`config.mk`:
```
export PLATFORM = asap7
export DESIGN_NAME = fpu_result_buffer
export DESIGN_NICKNAME = d
export VERILOG_FILES = /design/src/rtl/fpu_result_buffer.sv
export SDC_FILE = /design/constraint.sdc
export NUM_CORES = 1
export LEC_CHECK = 0
export ABC_CLOCK_PERIOD_IN_PS = 325
export BUFFER_PORTS_ARGS = -buffer_cell BUFx3_ASAP7_75t_R
export CAP_MARGIN = 10
export CORE_ASPECT_RATIO = 0.75
export CORE_MARGIN = 1
export CORE_UTILIZATION = 30
export CORNER = TC
export CTS_CLUSTER_DIAMETER = 20
export DETAILED_ROUTE_END_ITERATION = 12
export GPL_TIMING_DRIVEN = 0
export HOLD_SLACK_MARGIN = 15.0
export MAX_ROUTING_LAYER = M5
export PLACE_DENSITY = 0.55
export SYNTH_ARGS = -nofsm -noshare
export SYNTH_HDL_FRONTEND = slang
export SYNTH_SLANG_ARGS = --single-unit
export TNS_END_PERCENT = 50
```
`constraint.sdc`:
```
# times in ps, capacitances in fF
create_clock -name clk -period 325 [get_ports clk]
set_input_delay 65 -clock clk [delete_from_list [all_inputs] [get_ports clk]]
set_output_delay 65 -clock clk [all_outputs]
set_load 5 [all_outputs]
```
`src/rtl/fpu_result_buffer.sv`:
```
// Result FIFO behind the fixed-latency FPU pipeline, with credit-based issue
// gating so that every result leaving the pipeline finds a free slot.
module fpu_result_buffer #(
    parameter  int WIDTH = 32,
    parameter  int DEPTH = 4,
    localparam int CW    = $clog2(DEPTH + 1),
    localparam int PW    = $clog2(DEPTH)
) (
    input  logic             clk,
    input  logic             rst,
    input  logic             issue_valid,
    output logic             issue_ready,
    input  logic             res_valid,
    input  logic [WIDTH-1:0] res_data,
    output logic             out_valid,
    output logic [WIDTH-1:0] out_data,
    input  logic             out_ready,
    output logic [CW-1:0]    count,
    output logic             overflow
);

    localparam logic [CW-1:0] FULL_COUNT = CW'(DEPTH);
    localparam logic [PW-1:0] LAST_PTR   = PW'(DEPTH - 1);

    logic [WIDTH-1:0] mem [DEPTH];

    logic [PW-1:0] wr_ptr_reg,   wr_ptr_next;
    logic [PW-1:0] rd_ptr_reg,   rd_ptr_next;
    logic [CW-1:0] count_reg,    count_next;
    logic [CW-1:0] reserved_reg, reserved_next;
    logic          overflow_reg, overflow_next;

    logic             full;
    logic             pop;
    logic             push;
    logic             issue_fire;
    logic             credit_dec;
    logic [DEPTH-1:0] wr_en;

    // Everything visible downstream or upstream comes from registered state.
    assign out_valid   = (count_reg != '0);
    assign out_data    = mem[rd_ptr_reg];
    assign count       = count_reg;
    assign overflow    = overflow_reg;
    assign issue_ready = (reserved_reg < FULL_COUNT);

    assign full       = (count_reg == FULL_COUNT);
    assign pop        = out_valid && out_ready;
    assign push       = res_valid && (!full || pop);
    assign issue_fire = issue_valid && issue_ready;
    // Never let a stray pop wrap the credit counter below zero.
    assign credit_dec = pop && (reserved_reg != '0);

    generate
        for (genvar gi = 0; gi < DEPTH; gi++) begin : g_wr_en
            assign wr_en[gi] = push && (wr_ptr_reg == PW'(gi));
        end
    endgenerate

    always_comb begin
        wr_ptr_next   = wr_ptr_reg;
        rd_ptr_next   = rd_ptr_reg;
        count_next    = count_reg;
        reserved_next = reserved_reg;
        overflow_next = overflow_reg;

        if (push) begin
            wr_ptr_next = (wr_ptr_reg == LAST_PTR) ? '0 : wr_ptr_reg + 1'b1;
        end
        if (pop) begin
            rd_ptr_next = (rd_ptr_reg == LAST_PTR) ? '0 : rd_ptr_reg + 1'b1;
        end

        case ({push, pop})
            2'b10:   count_next = count_reg + 1'b1;
            2'b01:   count_next = count_reg - 1'b1;
            default: count_next = count_reg;
        endcase

        case ({issue_fire, credit_dec})
            2'b10:   reserved_next = reserved_reg + 1'b1;
            2'b01:   reserved_next = reserved_reg - 1'b1;
            default: reserved_next = reserved_reg;
        endcase

        // A result with nowhere to go is dropped; only the sticky flag records it.
        if (res_valid && !push) begin
            overflow_next = 1'b1;
        end
    end

    always_ff @(posedge clk or negedge rst) begin
        if (!rst) begin
            wr_ptr_reg   <= '0;
            rd_ptr_reg   <= '0;
            count_reg    <= '0;
            reserved_reg <= '0;
            overflow_reg <= 1'b0;
        end else begin
            wr_ptr_reg   <= wr_ptr_next;
            rd_ptr_reg   <= rd_ptr_next;
            count_reg    <= count_next;
            reserved_reg <= reserved_next;
            overflow_reg <= overflow_next;
        end
    end

    // Storage is not reset; contents are only observable behind out_valid.
    always_ff @(posedge clk) begin
        for (int i = 0; i < DEPTH; i++) begin
            if (wr_en[i]) begin
                mem[i] <= res_data;
            end
        end
    end

endmodule

```
==> results.py <==
metrics = {
    "run_status": {
        "status": "complete, but fails checks",
        "violations": "setup timing",
    },
    "setup_path": {
        "critPathMaxFanout": 6,
        "cp.arrival_ps": 300,
        "end_kind": "output pin",
        "critPathSlowestCell": "DFFASRHQNx1",
        "cp.required_ps": 260,
        "cpPeakStageDelay_ps": 57,
        "crit_type": "register to output pin",
        "cp_cell_sequence": "BUFx6f > BUFx12f > BUFx6f > NAND2x1 > OA211x2 > AO21x1 > BUFx3",
        "critPathLaunchType": "register",
        "cp_common_cell": "BUFx6f",
    },
    "global_route": {
        "grt-ovfl-total": 0,
        "grt_pass1_vias": 7080,
        "grt_pass1_wl_um": 3930,
        "grt_usage_pct": 10.0,
        "grt_max_degree": 17,
    },
    "synthesis": {
        "ys_types": 28,
        "synth_compound_area_share_pct": 23.5,
        "synth_comb_area_leader": "compound AO/OA/AOI/OAI gates",
        "synth_simple_gate_area_share_pct": 22.3,
        "netlist_instances": 831,
        "synth-seq-cells": 139,
        "synthXorXnorAreaFrac_pct": 0.940,
        "ys_warn_count": 1,
        "syn_area_sq_um": 102,
        "yosysSeqAreaShare_pct": 40.5,
        "avgSynthCellArea_sq_um": 0.123,
        "synth_fa_ha_area_share_pct": 0,
    },
    "placement": {
        "placed_cells": 1030,
        "post-dp-hpwl_um": 1830,
        "place_area_sq_um": 113,
        "io_buffers": 73,
        "place_congestion": 0.588,
        "post-place-ws_ps": -5.39,
    },
    "drt": {
        "drcViolationCount": 0,
        "ant_nets": 0,
        "vias_per_cell": 7.18,
        "first_iter_violations": 216,
        "wl_um": 2620,
        "dr.pass1.iters": 4,
        "wl_per_cell_um": 2.46,
        "vias": 7673,
    },
    "power_and_ir_drop": {
        "internal_power_w": 0.00228,
        "total_power_w": 0.00352,
        "p_sw_share_pct": 35.2,
        "vdd_drop_max_mv": 11.5,
        "comb_power_share_pct": 49.2,
        "powerDensity_nw_per_um2": 28900,
        "leakagePower_nw": 109,
        "clkPwrFrac_pct": 20.1,
        "p_sw_w": 0.00124,
        "sequentialPowerShare_pct": 30.7,
    },
    "finish": {
        "fin_cells": 1068,
        "multi_input_area_sq_um": 47.9,
        "fin_area_sq_um": 122,
        "largest_reg_flops": 128,
        "seqCellArea_sq_um": 41.5,
        "syn_to_final_growth_pct": 19.1,
        "final_layout_size_suffix_gt1_share_pct": 38.8,
        "finalNetCount": 976,
        "fillers": 1649,
        "diodes": 0,
    },
    "floorplan": {
        "die_y_um": 18.0,
        "dieArea_sq_um": 420,
        "core-area_sq_um": 333,
        "ioPinCount": 75,
        "die_w_um": 23.3,
        "rows": 58,
        "initial_core_util_pct": 30.7,
    },
    "sta": {
        "finalHoldViolCount": 0,
        "setup_viol": 32,
        "rsz0062_at_grt": "yes",
        "slew_violations": 0,
        "fmax_mhz": 2740,
        "finalCritPeriodShare_pct": 112,
        "period_needed_ps": 365,
        "skew_ps": 9.20,
        "tightest_slew_ps": 86.1,
        "maxSlewHeadroom_pct": 73.1,
        "finalWorstSetupSlack_ps": -39.7,
    },
    "clocking": {
        "cts.clk_slew.worst_paths_ps": 12,
        "cts_buffer_depth": 2,
        "numCtsBuffers": 17,
        "clockRootBuffer": "BUFx8",
        "cts_tree": "done",
        "htree_num_levels": 4,
        "cts_num_sinks": 139,
        "clk_latency_ps": 81,
    },
    "flow_run": {
        "maxCapViolations": 0,
    },
    "min_path": {
        "hold_path.class": "input port to async pin",
    },
}
cell type report:
class | count | area share (%)
clock buffer | 30 | 6.14
sequential | 139 | 34.0
tie | 11 | 0.395
buffer | 77 | 6.39
clock inverter | 2 | 0.120
tap | 116 | 2.78
timing repair buffer | 79 | 5.77
inverter | 139 | 5.05
multi-input combinational | 475 | 39.3
placed cells by master (no fill, tap or decap), types with 2 or more instances in the layout:
cell type | Yosys | routed
INVx1 | 137 | 135
AND4x1 | 130 | 130
DFFHQNx1 | 128 | 128
AO21x2 | 120 | 120
BUFx3 | 6 | 88
AO21x1 | 76 | 76
BUFx2 | 57 | 47
NOR2x1 | 37 | 37
NAND2x1 | 37 | 36
OA211x2 | 36 | 36
BUFx6f | 13 | 20
BUFx16f | 0 | 16
DFFASRHQNx1 | 11 | 11
TIEHIx1 | 1 | 11
AND3x1 | 8 | 7
XNOR2x2 | 5 | 5
BUFx10 | 0 | 5
AND2x2 | 4 | 4
NAND3x2 | 4 | 4
OR3x1 | 4 | 4
OA21x2 | 4 | 4
INVx2 | 1 | 3
INVx3 | 1 | 3
BUFx12f | 1 | 3
BUFx4f | 0 | 3
OAI22x1 | 3 | 3
BUFx8 | 0 | 3
OR4x1 | 2 | 2
OR5x1 | 2 | 2
synth_stat cells:
master	n	area, sq um
XOR2x2	1	0.160
BUFx3	6	0.525
DFFASRHQNx1	11	4.17
AOI21x1	1	0.117
NAND3x2	4	1.17
AND4x1	130	13.3
XNOR2x2	5	0.802
BUFx12f	1	0.262
AO21x2	120	12.2
TIEHIx1	1	0.0437
NOR2x1	37	3.24
INVx3	1	0.0729
BUFx2	57	4.16
OA211x2	36	4.20
AND2x2	4	0.350
OR3x1	4	0.350
OAI22x1	3	0.437
BUFx6f	13	1.90
DFFHQNx1	128	37.3
OR2x2	1	0.0875
INVx2	1	0.0583
OA21x2	4	0.408
AO21x1	76	6.65
OR4x1	2	0.204
INVx1	137	5.99
AND3x1	8	0.700
NAND2x1	37	3.24
OR5x1	2	0.233
cell families (layout without fill, tap and decap cells):
family | Yosys count | in the layout
DFF | 139 | 139
other | 1 | 11
buffers and inverters | 216 | 327
xor gates and xnor gates | 6 | 6
AOI/OAI and AO/OA | 240 | 240
and+or+nand+nor | 229 | 229
metal layers:
| layer | track usage, % | vias to the layer above | routed length [um] |
|---|---|---|---|
| M1 | - | 3054 | - |
| M2 | 20.3 | 4197 | 1260 |
| M4 | 2.52 | 60 | 200 |
| M7 | - | - | 0 |
| M3 | 13.2 | 362 | 1100 |
| M6 | - | 0 | 0 |
| M5 | 2.00 | 0 | 63 |
stage by stage:
step,util [%],TNS (ps),hold slack [ps]
floorplan,-,0,43.8
global placement,33.8,-13.3,56.6
detailed placement,33.8,-32.4,55.5
CTS,36.6,-1260,15.1
global route,36.6,-1541,16.8
finish,36.6,-1152,15.9
worst max-delay path, delay by kind of cell, from the launching register on:
family	cells	cell delay, ps
AOI/OAI and AO/OA	2	59
and+or+nand+nor	1	9
buffers and inverters	4	90
DFF	1	57
worst paths after layout:
check                               from         endpoint  slack [ps]  cells after the start
setup / recovery           rd_ptr_reg[0]     out_data[24]         -40                      7
hold / removal                       rst  reserved_reg[0]          16                      3
hold reg to reg                 overflow         overflow          56                      1
min in group clk             issue_valid  reserved_reg[1]          19                      3
setup reg to reg                count[1]        mem[1][9]          24                      7
max in group asynchronous            rst    rd_ptr_reg[0]         284                      3
power groups by stage:
| stage | combinational (W) | clock [W] | sequential (W) |
|---|---|---|---|
| 2_1_floorplan | 0.00131 | 0 | 0.00109 |
| 3_3_place_gp | 0.00166 | 0 | 0.00110 |
| 3_5_place_dp | 0.00166 | 0 | 0.00110 |
| 4_1_cts | 0.00174 | 0.000713 | 0.00108 |
| 5_1_grt | 0.00181 | 0.000730 | 0.00110 |
| 6_report | 0.00173 | 0.000708 | 0.00108 |
repair_timing:
item | CTS | global route
endpoints found under the setup margin | 33 | 33
hold buffers | 2 | 0
setup buffers | 2 | 0
hold endpoints to repair | 11 | 0
gates resized for setup | 40 | 2
cloned | 2 | 0
Power figures use the tool's default switching activity.
